**src/rtl/uart_transmitter_if.sv**
```systemverilog
// Host-side write/status bundle of the UART transmitter: write strobe, data,
// enable, and the FULL/BUSY/DONE status flags.
interface uart_transmitter_if;
  logic       Tx_EN;
  logic       Tx_WR;
  logic [7:0] Tx_DATA;
  logic       Tx_FULL;
  logic       Tx_BUSY;
  logic       Tx_DONE;

  modport master (output Tx_EN, Tx_WR, Tx_DATA, input  Tx_FULL, Tx_BUSY, Tx_DONE);
  modport slave  (input  Tx_EN, Tx_WR, Tx_DATA, output Tx_FULL, Tx_BUSY, Tx_DONE);
endinterface

```
**src/rtl/uart_transmitter.sv**
```systemverilog
// UART transmit stage: start, 8 data bits LSB-first, optional even parity
// (macro UART_TX_PARITY_EN), stop. One-entry holding register for back-to-back frames.
module uart_transmitter #(
  parameter int OVERSAMPLE = 16
) (
  input  logic              clk,
  input  logic              reset,
  input  logic              sample_ENABLE,
  uart_transmitter_if.slave host,
  output logic              TxD
);
  localparam int               CNT_W    = $clog2(OVERSAMPLE);
  localparam logic [CNT_W-1:0] CNT_LAST = CNT_W'(OVERSAMPLE - 1);

`ifdef UART_TX_PARITY_EN
  typedef enum logic [2:0] {IDLE, START, DATA, PARITY, STOP} state_t;
`else
  typedef enum logic [2:0] {IDLE, START, DATA, STOP} state_t;
`endif

  state_t           state, state_n;
  logic [7:0]       hold, hold_n;
  logic [7:0]       shreg, shreg_n;
  logic             full, full_n;
  logic             done, done_n;
  logic             txd_n;
  logic [CNT_W-1:0] cnt, cnt_n;
  logic [2:0]       idx, idx_n;
`ifdef UART_TX_PARITY_EN
  logic             par, par_n;
`endif

  logic tick_last, can_start, accept, load;

  assign tick_last = sample_ENABLE && (cnt == CNT_LAST);
  assign can_start = sample_ENABLE && full && host.Tx_EN;
  assign accept    = host.Tx_WR && host.Tx_EN && !full;
  // A new frame is launched either from IDLE or straight out of the stop bit.
  assign load      = can_start && ((state == IDLE) || (state == STOP && tick_last));

  always_comb begin
    // NOTE: every signal gets a default before any branch so no path leaves it unassigned (no latches).
    state_n = state;
    hold_n  = hold;
    shreg_n = shreg;
    full_n  = full;
    cnt_n   = cnt;
    idx_n   = idx;
    done_n  = 1'b0;
`ifdef UART_TX_PARITY_EN
    par_n   = par;
`endif

    if (accept) begin
      hold_n = host.Tx_DATA;
      full_n = 1'b1;
    end

    if (sample_ENABLE && state != IDLE)
      cnt_n = tick_last ? '0 : cnt + CNT_W'(1);

    case (state)
      START: if (tick_last) begin
        state_n = DATA;
        idx_n   = 3'd0;
      end
      DATA: if (tick_last) begin
        shreg_n = shreg >> 1;
        idx_n   = idx + 3'd1;
`ifdef UART_TX_PARITY_EN
        par_n   = par ^ shreg[0];
        if (idx == 3'd7) state_n = PARITY;
`else
        if (idx == 3'd7) state_n = STOP;
`endif
      end
`ifdef UART_TX_PARITY_EN
      PARITY: if (tick_last) state_n = STOP;
`endif
      STOP: if (tick_last) begin
        done_n  = 1'b1;
        state_n = IDLE;
      end
      default: ;
    endcase

    if (load) begin
      state_n = START;
      shreg_n = hold;
      full_n  = 1'b0;
      cnt_n   = '0;
      idx_n   = 3'd0;
`ifdef UART_TX_PARITY_EN
      par_n   = 1'b0;
`endif
    end

    // Line level is derived from the next state so TxD itself can be a flop.
    case (state_n)
      START:   txd_n = 1'b0;
      DATA:    txd_n = shreg_n[0];
`ifdef UART_TX_PARITY_EN
      PARITY:  txd_n = par_n;
`endif
      default: txd_n = 1'b1;
    endcase
  end

  always_ff @(posedge clk or negedge reset) begin
    if (!reset) begin
      state <= IDLE;
      hold  <= '0;
      shreg <= '0;
      full  <= 1'b0;
      cnt   <= '0;
      idx   <= '0;
      done  <= 1'b0;
      TxD   <= 1'b1;
`ifdef UART_TX_PARITY_EN
      par   <= 1'b0;
`endif
    end else begin
      // NOTE: non-blocking assignments so every flop samples pre-edge values.
      state <= state_n;
      hold  <= hold_n;
      shreg <= shreg_n;
      full  <= full_n;
      cnt   <= cnt_n;
      idx   <= idx_n;
      done  <= done_n;
      TxD   <= txd_n;
`ifdef UART_TX_PARITY_EN
      par   <= par_n;
`endif
    end
  end

  assign host.Tx_FULL = full;
  assign host.Tx_DONE = done;
  assign host.Tx_BUSY = (state != IDLE) || full;
endmodule

```
**src/flat_wrapper.sv**
```systemverilog
// flat-port wrapper written by rule: the top's interface ports become plain ports
module uart_transmitter_flat 
#(
  parameter int OVERSAMPLE = 16
)
  (clk, reset, sample_ENABLE, TxD, host_Tx_EN, host_Tx_WR, host_Tx_DATA, host_Tx_FULL, host_Tx_BUSY, host_Tx_DONE);
  uart_transmitter_if host_i ();
  input  logic clk;
  input  logic reset;
  input  logic sample_ENABLE;
  output logic TxD;
  input wire logic [$bits(host_i.Tx_EN)-1:0] host_Tx_EN;
  input wire logic [$bits(host_i.Tx_WR)-1:0] host_Tx_WR;
  input wire logic [$bits(host_i.Tx_DATA)-1:0] host_Tx_DATA;
  output wire logic [$bits(host_i.Tx_FULL)-1:0] host_Tx_FULL;
  output wire logic [$bits(host_i.Tx_BUSY)-1:0] host_Tx_BUSY;
  output wire logic [$bits(host_i.Tx_DONE)-1:0] host_Tx_DONE;
  assign host_i.Tx_EN = host_Tx_EN;
  assign host_i.Tx_WR = host_Tx_WR;
  assign host_i.Tx_DATA = host_Tx_DATA;
  assign host_Tx_FULL = host_i.Tx_FULL;
  assign host_Tx_BUSY = host_i.Tx_BUSY;
  assign host_Tx_DONE = host_i.Tx_DONE;
  uart_transmitter #(.OVERSAMPLE(OVERSAMPLE)) u_core (.clk(clk), .reset(reset), .sample_ENABLE(sample_ENABLE), .host(host_i), .TxD(TxD));
endmodule
```
**config.mk**
```make
export PLATFORM = asap7
export DESIGN_NAME = uart_transmitter_flat
export DESIGN_NICKNAME = d
export VERILOG_FILES = /design/src/rtl/uart_transmitter_if.sv /design/src/rtl/uart_transmitter.sv /design/src/flat_wrapper.sv
export SDC_FILE = /design/constraint.sdc
export NUM_CORES = 1
export LEC_CHECK = 0
export BUFFER_PORTS_ARGS = -buffer_cell BUFx4_ASAP7_75t_R
export CORE_ASPECT_RATIO = 1.1
export CORE_MARGIN = 1
export CORE_UTILIZATION = 54
export CORNER = BC
export CTS_BUF_LIST = BUFx8_ASAP7_75t_R
export CTS_CLUSTER_DIAMETER = 25
export DETAILED_ROUTE_END_ITERATION = 12
export PLACE_DENSITY = 0.78
export SLEW_MARGIN = 30
export SYNTH_ARGS = -nofsm -noshare
export SYNTH_HDL_FRONTEND = slang
export SYNTH_SLANG_ARGS = --single-unit
```
**constraint.sdc**
```tcl
# times in ps, capacitances in fF
create_clock -name clk -period 220 [get_ports clk]
set_clock_uncertainty 20 [all_clocks]
set_input_delay 22 -clock clk [delete_from_list [all_inputs] [get_ports clk]]
set_output_delay 22 -clock clk [all_outputs]
set_load 2 [all_outputs]
```
==> results of run 1 <==
cell usage in the layout, fill, tap and decap left out:
cell type,synthesis,final
DFFASRHQNx1,28,28
TIEHIx1,1,28
INVx1,25,25
BUFx4,0,16
BUFx2,1,13
AND3x1,12,12
AO21x1,12,12
BUFx3,1,9
NOR2x1,8,8
OR3x1,8,8
OA21x2,7,7
NAND2x1,5,5
AND2x2,5,5
AO221x1,5,5
OR2x2,4,4
OR4x1,3,3
OA211x2,3,3
OAI21x1,3,3
OAI22x1,3,3
BUFx8,0,3
OA31x2,2,2
AO32x1,2,2
OR5x1,1,1
OR3x4,1,1
XNOR2x2,1,1
OR2x6,1,1
AND2x4,1,1
AND5x1,1,1
AND4x1,1,1
AO211x2,1,1
AOI21x1,1,1
INVx3,0,1
worst min-delay path, cell delays in order:
cell and delay (ps):
BUFx4 16, AOI21x1 13, AO21x1 17
final cells by class:
cell class / instances / area, sq um / area share [%]
Clock buffer: 3 / 0.525 / 1.88
Clock inverter: 1 / 0.0729 / 0.262
Sequential cell: 28 / 10.6 / 38.1
Tie cell: 28 / 1.22 / 4.39
Timing Repair Buffer: 38 / 3.37 / 12.1
Multi-Input combinational cell: 91 / 9.58 / 34.4
Inverter: 25 / 1.09 / 3.92
Tap cell: 48 / 1.40 / 5.02
power breakdown:
| part | leakage [nW] | total (W) | internal, W | switching (W) |
|---|---|---|---|---|
| logic | 10.1 | 0.000365 | 0.000193 | 0.000172 |
| registers | 3.23 | 0.000370 | 0.000304 | 0.0000658 |
| clock network | 0.506 | 0.000125 | 0.0000646 | 0.0000603 |
| total | 13.8 | 0.000860 | 0.000562 | 0.000298 |
routing by layer:
metal	vias up	share of wire [%]	global-route usage, %
M1	615	-	-
M5	0	1.8	1.66
M6	0	0	0
M4	9	9.1	2.56
M2	899	36	14.8
M7	-	0	0
M3	93	53	16.1
per-stage QoR:
step | power (W) | cell area (sq um) | hold slack [ps]
after global placement | 0.000723 | 26.3 | 12.1
after floorplan | 0.000655 | 23.1 | -23.8
after detailed placement | 0.000732 | 26.3 | 12.0
after CTS | 0.000860 | 27.9 | 0.970
after global routing | 0.000885 | 27.9 | 2.33
final | 0.000860 | 27.9 | 1.00
cells in the mapped netlist (all sizes together):
library cell,instances
DFFASRHQN,28
INV,25
AND3,12
AO21,12
OR3,9
NOR2,8
OA21,7
AND2,6
AO221,5
BUF,5
NAND2,5
OR2,5
OA211,3
OAI21,3
OAI22,3
OR4,3
AO32,2
OA31,2
AND4,1
AND5,1
AO211,1
AOI21,1
OR5,1
TIEHI,1
XNOR2,1
flip-flops by register name (all words and copies together) (netlist names):
name,cells
u_core.host.Tx_FULL,1
u_core.host.Tx_DONE,1
u_core.idx,3
u_core.cnt,4
u_core.TxD,1
u_core.hold,8
u_core.shreg,8
u_core.state,2
kinds of logic (layout without fill, tap and decap cells):
logic type / count (synthesis) / in the layout / share of synthesized area (%)
compound gates: 39 / 39 / 21.2
xor+xnor: 1 / 1 / 0.731
buf+inv: 30 / 67 / 7.71
flops: 28 / 28 / 48.4
other cells: 1 / 28 / 0.199
simple gates: 51 / 51 / 21.7
repair_timing:
| item | in CTS | in global routing |
|---|---|---|
| hold buffers | 13 | 0 |
| hold endpoints to repair | 36 | 0 |
| setup buffers | 0 | 0 |
| resized for setup | 0 | 0 |
final timing paths:
| check | startpoint | end | slack (ps) | depth (start not counted) |
|---|---|---|---|---|
| worst max-delay path | u_core.cnt[3] | u_core.TxD | 5 | 5 |
| max in group asynchronous | reset | u_core.TxD | 135 | 3 |
| worst min-delay path | sample_ENABLE | u_core.cnt[0] | 1 | 3 |
| worst max register to register | u_core.cnt[3] | u_core.TxD | 5 | 5 |
| worst min register to register | u_core.hold[0] | u_core.shreg[0] | 21 | 1 |
| min in group asynchronous | reset | u_core.state[1] | 2 | 3 |
==> results.json, run 1 <==
{
  "m4_length_microns": 36,
  "fp-row-count": 24,
  "min_path_type": "input pin to flop",
  "grt_max_degree": 29,
  "cts.clk_slew.worst_paths_ps": 14,
  "setup_violations": 0,
  "grt_pass1_wl_microns": 664,
  "drcViolationCount": 0,
  "crit_family": "simple AND/OR/NAND/NOR gates",
  "ys_warn_count": 1,
  "slew_viol_final": 0,
  "wl_m3_microns": 208,
  "slew_headroom_pct": 70.2,
  "syn_area_per_cell_sq_um": 0.146,
  "io_pins": 17,
  "clkSinkCount": 28,
  "die_area_sq_um": 70.1,
  "clk-insertion-delay-late_ps": 37,
  "synth_area_sq_um": 21.9,
  "clk_path_buf_depth": 2,
  "synth-seq-cells": 28,
  "yosysSeqAreaShare_pct": 48.4,
  "cpMaxStageDelayCell": "DFFASRHQNx1",
  "fmax_mhz": 4660,
  "drt-wirelength-per-cell_microns": 1.51,
  "tightestPinTransition_ps": 95.3,
  "synth.distinct_cells": 30,
  "die_h_microns": 8.68,
  "cp_max_fo": 4,
  "synthCells": 150,
  "rsz0062_at_grt": "false",
  "p_per_area_mw_per_mm2": 30900,
  "gr-total-overflow": 0,
  "path_buf_inv": 0,
  "hold_viol_final": 0,
  "antenna_cells": 0,
  "arrival_ps": 216,
  "wl_microns": 395,
  "fillers": 205,
  "worstPathCellList": "OR4x1, OR2x2, OR5x1, OA211x2, OAI22x1",
  "layout_setup_ws_ps": 5.44,
  "vias": 1616,
  "setup-tns-final_ps": 0,
  "grt_pass1_vias": 1543,
  "io_buffers": 16,
  "hpwlAfterDp_microns": 297,
  "initial_core_util_pct": 56.0,
  "first_pass_iters": 2,
  "final_util_pct": 71.1,
  "status": "finished clean",
  "ir_drop_uv": 7260,
  "end_kind": "flop",
  "start_kind": "flop",
  "critPathKind": "flop to flop",
  "fin_nets": 228,
  "synth_area_leader_cell": "DFFASRHQNx1",
  "drv_cap": 0,
  "ant_nets": 0,
  "drive_above_1_share_pct": 31.8,
  "synth_area_leaders": "DFFASRHQNx1, INVx1, AND3x1",
  "grt_usage_pct": 7.27,
  "final_cell_count_no_fill": 262,
  "cts_tree": "built",
  "cts_made_buffers": 3,
  "place_inst": 245,
  "syn2layout_area_growth_pct": 27.1,
  "core_region_area_sq_um": 39.2,
  "clockRootBuffer": "BUFx8",
  "place_ws_ps": 9.61,
  "dieWidth_microns": 8.08,
  "cpPeakStageDelay_ps": 47,
  "period_needed_ps": 215,
  "p_leak_nw": 13.8,
  "wl_m2_microns": 142,
  "place_congestion": 0.503,
  "synth_top_area_share_pct": 48.4,
  "initialDrtViolationCount": 40,
  "h-tree-depth": 1,
  "viasPerCell": 6.17,
  "fin_crit_sh_pct": 97.5,
  "required_ps": 221
}
Note: power is estimated with default switching activity, not from simulation.
==> run 2, diff against run 1 <==
CORE_ASPECT_RATIO = 0.9   (was 1.1)
==> run 2 against run 1 <==
Fmax increased by 0.29%. Non-clock buffer count increased by 1. Worst setup slack improved by 0.63 ps. First-iteration DRC count decreased by 48%. Count of clock-buffer cells in the layout unchanged. Cell count decreased by 1.1%.
==> results.json, run 2 (synthesis results as in run 1) <==
{
  "final_cell_count_no_fill": 259,
  "drive_above_1_share_pct": 32.1,
  "period_needed_ps": 214,
  "slew_headroom_pct": 71.4,
  "die_area_sq_um": 70.1,
  "cpMaxStageDelayCell": "DFFASRHQNx1",
  "initial_core_util_pct": 55.6,
  "viasPerCell": 6.10,
  "clockRootBuffer": "BUFx8",
  "start_kind": "flop",
  "place_congestion": 0.492,
  "die_h_microns": 8.05,
  "setup_violations": 0,
  "critPathKind": "flop to flop",
  "hold_viol_final": 0,
  "vias": 1579,
  "crit_family": "simple AND/OR/NAND/NOR gates",
  "layout_common_cells": "DFFASRHQNx1, TIEHIx1, INVx1",
  "cpPeakStageDelay_ps": 47,
  "first_pass_iters": 3,
  "fmax_mhz": 4670,
  "end_kind": "flop",
  "place_inst": 242,
  "arrival_ps": 216,
  "clkSinkCount": 28,
  "grt_pass1_vias": 1435,
  "grt_usage_pct": 6.88,
  "drcViolationCount": 0,
  "min_path_type": "input pin to flop",
  "cts.clk_slew.worst_paths_ps": 14,
  "wl_microns": 379,
  "cts_tree": "built",
  "ant_nets": 0,
  "required_ps": 222,
  "ir_drop_uv": 8940,
  "place_ws_ps": 10.3,
  "clk_path_buf_depth": 2,
  "fp-row-count": 22,
  "io_buffers": 16,
  "cts_made_buffers": 3,
  "antenna_cells": 0,
  "gr-total-overflow": 0,
  "h-tree-depth": 1,
  "rsz0062_at_grt": "false",
  "cp_max_fo": 4,
  "layout_setup_ws_ps": 6.07,
  "cts_resized": 0,
  "grt_pass1_wl_microns": 639,
  "dieWidth_microns": 8.72,
  "io_pins": 17,
  "fin_crit_sh_pct": 97.2,
  "p_leak_nw": 13.9,
  "drv_cap": 0,
  "reg_top3": "u_core.hold: 8 flops, u_core.shreg: 8 flops, u_core.cnt: 4 flops",
  "drt-wirelength-per-cell_microns": 1.46,
  "slew_viol_final": 0,
  "initialDrtViolationCount": 21,
  "path_buf_inv": 0,
  "status": "finished clean",
  "core_region_area_sq_um": 39.5,
  "grt_max_degree": 29,
  "tightestPinTransition_ps": 91.5,
  "worstPathCellList": "OR4x1, OR2x2, OR5x1, OA211x2, OAI22x1",
  "post-cts-setup-buffers": 0,
  "syn2layout_area_growth_pct": 27.0,
  "fin_nets": 229,
  "p_per_area_mw_per_mm2": 30900,
  "clk-insertion-delay-late_ps": 35,
  "hpwlAfterDp_microns": 284
}
==> run 2: changes by cell type in the layout (fill, tap and decap cells not counted) <==
cell	before	now
BUFx3	9	10
==> run 2: worst min-delay path, stage by stage <==
cell and delay (ps):
BUFx4 16, AOI21x1 13, AO21x1 17
==> run 2: final cells by class <==
type / count / area (sq um)
Sequential cell: 28 / 10.6
Inverter: 25 / 1.09
Multi-Input combinational cell: 91 / 9.58
Tie cell: 28 / 1.22
Clock inverter: 1 / 0.0729
Fill cell: 203 / 11.6
Clock buffer: 3 / 0.525
Tap cell: 44 / 1.28
Timing Repair Buffer: 39 / 3.46
==> run 2: path summary, 6_finish.rpt <==
| kind | start | to | slack (ps) | depth (start not counted) |
|---|---|---|---|---|
| setup / recovery | u_core.cnt[3] | u_core.TxD | 6 | 5 |
| hold / removal | sample_ENABLE | u_core.cnt[0] | 2 | 3 |
| setup reg to reg | u_core.cnt[3] | u_core.TxD | 6 | 5 |
| hold reg to reg | u_core.hold[0] | u_core.shreg[0] | 19 | 1 |
| max in group asynchronous | reset | u_core.TxD | 134 | 3 |
| min in group asynchronous | reset | u_core.shreg[1] | 6 | 3 |
==> run 2: timing repair <==
action | 4_1_cts | 5_1_grt
hold endpoints to repair | 36 | 0
endpoints found under the setup margin | 0 | 0
hold buffers | 13 | 0
==> run 2: metrics by stage <==
| stage | instance area, sq um | utilization [%] | setup TNS, ps | hold WS, ps | total power [W] |
|---|---|---|---|---|---|
| floorplan | 23.1 | - | -0.199 | -23.8 | 0.000655 |
| global placement | 26.3 | 66.7 | 0 | 12.1 | 0.000728 |
| detailed placement | 26.3 | 66.7 | 0 | 12.3 | 0.000733 |
| CTS | 27.8 | 70.6 | 0 | 0.524 | 0.000862 |
| global route | 27.8 | 70.6 | 0 | 1.45 | 0.000886 |
| finish | 27.8 | 70.6 | 0 | 1.58 | 0.000861 |
==> run 2: layer usage <==
| layer | wire length (microns) | global-route usage (%) |
|---|---|---|
| M7 | 0 | 0 |
| M6 | 0 | 0 |
| M5 | 10 | 2.05 |
| M4 | 30 | 1.75 |
| M3 | 195 | 13.4 |
| M2 | 143 | 16.5 |
==> run 2: where the power goes <==
group | switching, W | internal, W | leakage, nW | total (W)
combinational | 0.000176 | 0.000196 | 10.2 | 0.000372
clock | 0.0000601 | 0.0000646 | 0.506 | 0.000125
sequential | 0.0000604 | 0.000304 | 3.23 | 0.000365
total | 0.000296 | 0.000565 | 13.9 | 0.000861
==> run 3, diff against run 2 <==
SETUP_SLACK_MARGIN = 20.0   (was default)
==> run 3 against run 2 <==
Worst setup slack improved by 8.0 ps. Register-to-register slack improved by 8 ps. Combinational power rose by 2%. Critical path type unchanged. Largest cell class unchanged. Highest routed layer unchanged.
==> results.json, run 3 (synthesis results as in run 1) <==
{
  "cp_max_fo": 4,
  "fmax_mhz": 4860,
  "first_pass_iters": 4,
  "die_area_sq_um": 70.1,
  "status": "finished clean",
  "place_inst": 240,
  "p_per_area_mw_per_mm2": 30300,
  "ir_drop_uv": 7510,
  "fp-row-count": 22,
  "layout_common_cells": "DFFASRHQNx1, TIEHIx1, INVx1",
  "grt_max_degree": 29,
  "core_region_area_sq_um": 39.5,
  "drt-wirelength-per-cell_microns": 1.52,
  "slew_viol_final": 0,
  "io_pins": 17,
  "slew_headroom_pct": 68.5,
  "postPlaceCellArea_sq_um": 26.2,
  "h-tree-depth": 1,
  "final_cell_count_no_fill": 263,
  "vias": 1619,
  "end_kind": "flop",
  "critPathLaunch": "u_core.cnt[3]",
  "rsz0062_at_grt": "true",
  "clockRootBuffer": "BUFx8",
  "required_ps": 222,
  "wl_microns": 400,
  "min_path_type": "input pin to flop",
  "crit_end": "u_core.idx[2]",
  "final_util_pct": 72.4,
  "dieWidth_microns": 8.72,
  "drive_above_1_share_pct": 35.2,
  "syn2layout_area_growth_pct": 30.3,
  "clkSinkCount": 28,
  "io_buffers": 16,
  "grt_pass1_wl_microns": 673,
  "clk-insertion-delay-late_ps": 35,
  "hpwlAfterDp_microns": 285,
  "r2r_start": "u_core.cnt[3]",
  "reg_top3": "u_core.hold: 8 flops, u_core.shreg: 8 flops, u_core.cnt: 4 flops",
  "setup_violations": 0,
  "drv_cap": 0,
  "arrival_ps": 208,
  "p_leak_nw": 15.3,
  "cts_tree": "built",
  "reg2regPathDepth": 5,
  "grt_usage_pct": 7.17,
  "cts.clk_slew.worst_paths_ps": 14,
  "hold_viol_final": 0,
  "cts_made_buffers": 3,
  "clk_path_buf_depth": 2,
  "tightestPinTransition_ps": 101,
  "start_kind": "flop",
  "fin_crit_sh_pct": 93.6,
  "antenna_cells": 0,
  "initial_core_util_pct": 55.6,
  "ant_nets": 0,
  "drcViolationCount": 0,
  "viasPerCell": 6.16,
  "gr-total-overflow": 0,
  "fin_nets": 234,
  "place_congestion": 0.500,
  "period_needed_ps": 206,
  "rrSetupSlack_ps": 14,
  "finalInstanceArea_sq_um": 28.6,
  "grt_pass1_vias": 1529,
  "initialDrtViolationCount": 42,
  "critPathKind": "flop to flop",
  "fillers": 190,
  "r2r-end": "u_core.idx[2]",
  "die_h_microns": 8.05
}
==> run 3: worst max-delay path, cell delays in order, from the launching register on <==
cell,delay [ps]
DFFASRHQNx1,47
OR4x2,38
OR4x1,34
OR3x1,24
NAND2x1,8
OA31x2,22
==> run 3: per-layer routing <==
metal,vias up,GRT usage [%],wire length [microns],share of wire (%)
M2,869,16.6,145,36
M1,627,-,-,-
M7,-,0,0,0
M4,10,1.75,41,10
M5,0,1.39,8,2.0
M6,0,0,0,0
M3,113,15.1,205,51
==> run 3: per-stage QoR <==
step	total power [W]	worst slack, ps	hold WS (ps)	setup TNS (ps)
floorplan	0.000658	-0.155	-23.8	-0.155
global placement	0.000721	12.5	12.4	0
detailed placement	0.000728	10.9	12.7	0
CTS	0.000858	15.7	1.99	0
global route	0.000892	9.94	3.45	0
finish	0.000867	14.0	3.01	0
==> run 3: worst min path at each step <==
| stage | startpoint | to | slack, ps | cells past startpoint |
|---|---|---|---|---|
| finish | sample_ENABLE | u_core.cnt[0] | 3 | 3 |
| global route | sample_ENABLE | u_core.cnt[0] | 3 | 3 |
| CTS | sample_ENABLE | u_core.cnt[0] | 2 | 3 |
| detailed placement | reset | u_core.idx[2] | 13 | 1 |
| global placement | reset | u_core.idx[0] | 12 | 1 |
| floorplan | reset | u_core.TxD | -24 | 0 |
==> run 3: cell type report <==
type | instances | area, sq um | share of cell area (%)
timing repair buffer | 43 | 3.94 | 13.8
tap | 44 | 1.28 | 4.49
inverter | 25 | 1.09 | 3.83
clock buffer | 3 | 0.525 | 1.84
tie | 28 | 1.22 | 4.29
sequential | 28 | 10.6 | 37.1
multi-input combinational | 92 | 9.90 | 34.6
==> run 3: where the power goes <==
part | leakage (nW) | switching, W | internal, W
Combinational | 11.6 | 0.000178 | 0.000202
Sequential | 3.23 | 0.0000641 | 0.000305
Clock | 0.457 | 0.0000561 | 0.0000623
==> run 3: timing repair <==
| item | CTS | global route |
|---|---|---|
| pin swaps | 5 | 7 |
| gates resized for setup | 1 | 5 |
| setup buffers | 4 | 2 |
| gates cloned | 1 | 0 |
| hold buffers | 13 | 0 |
| endpoints found under the hold margin | 36 | 0 |
| endpoints found under the setup margin | 10 | 16 |
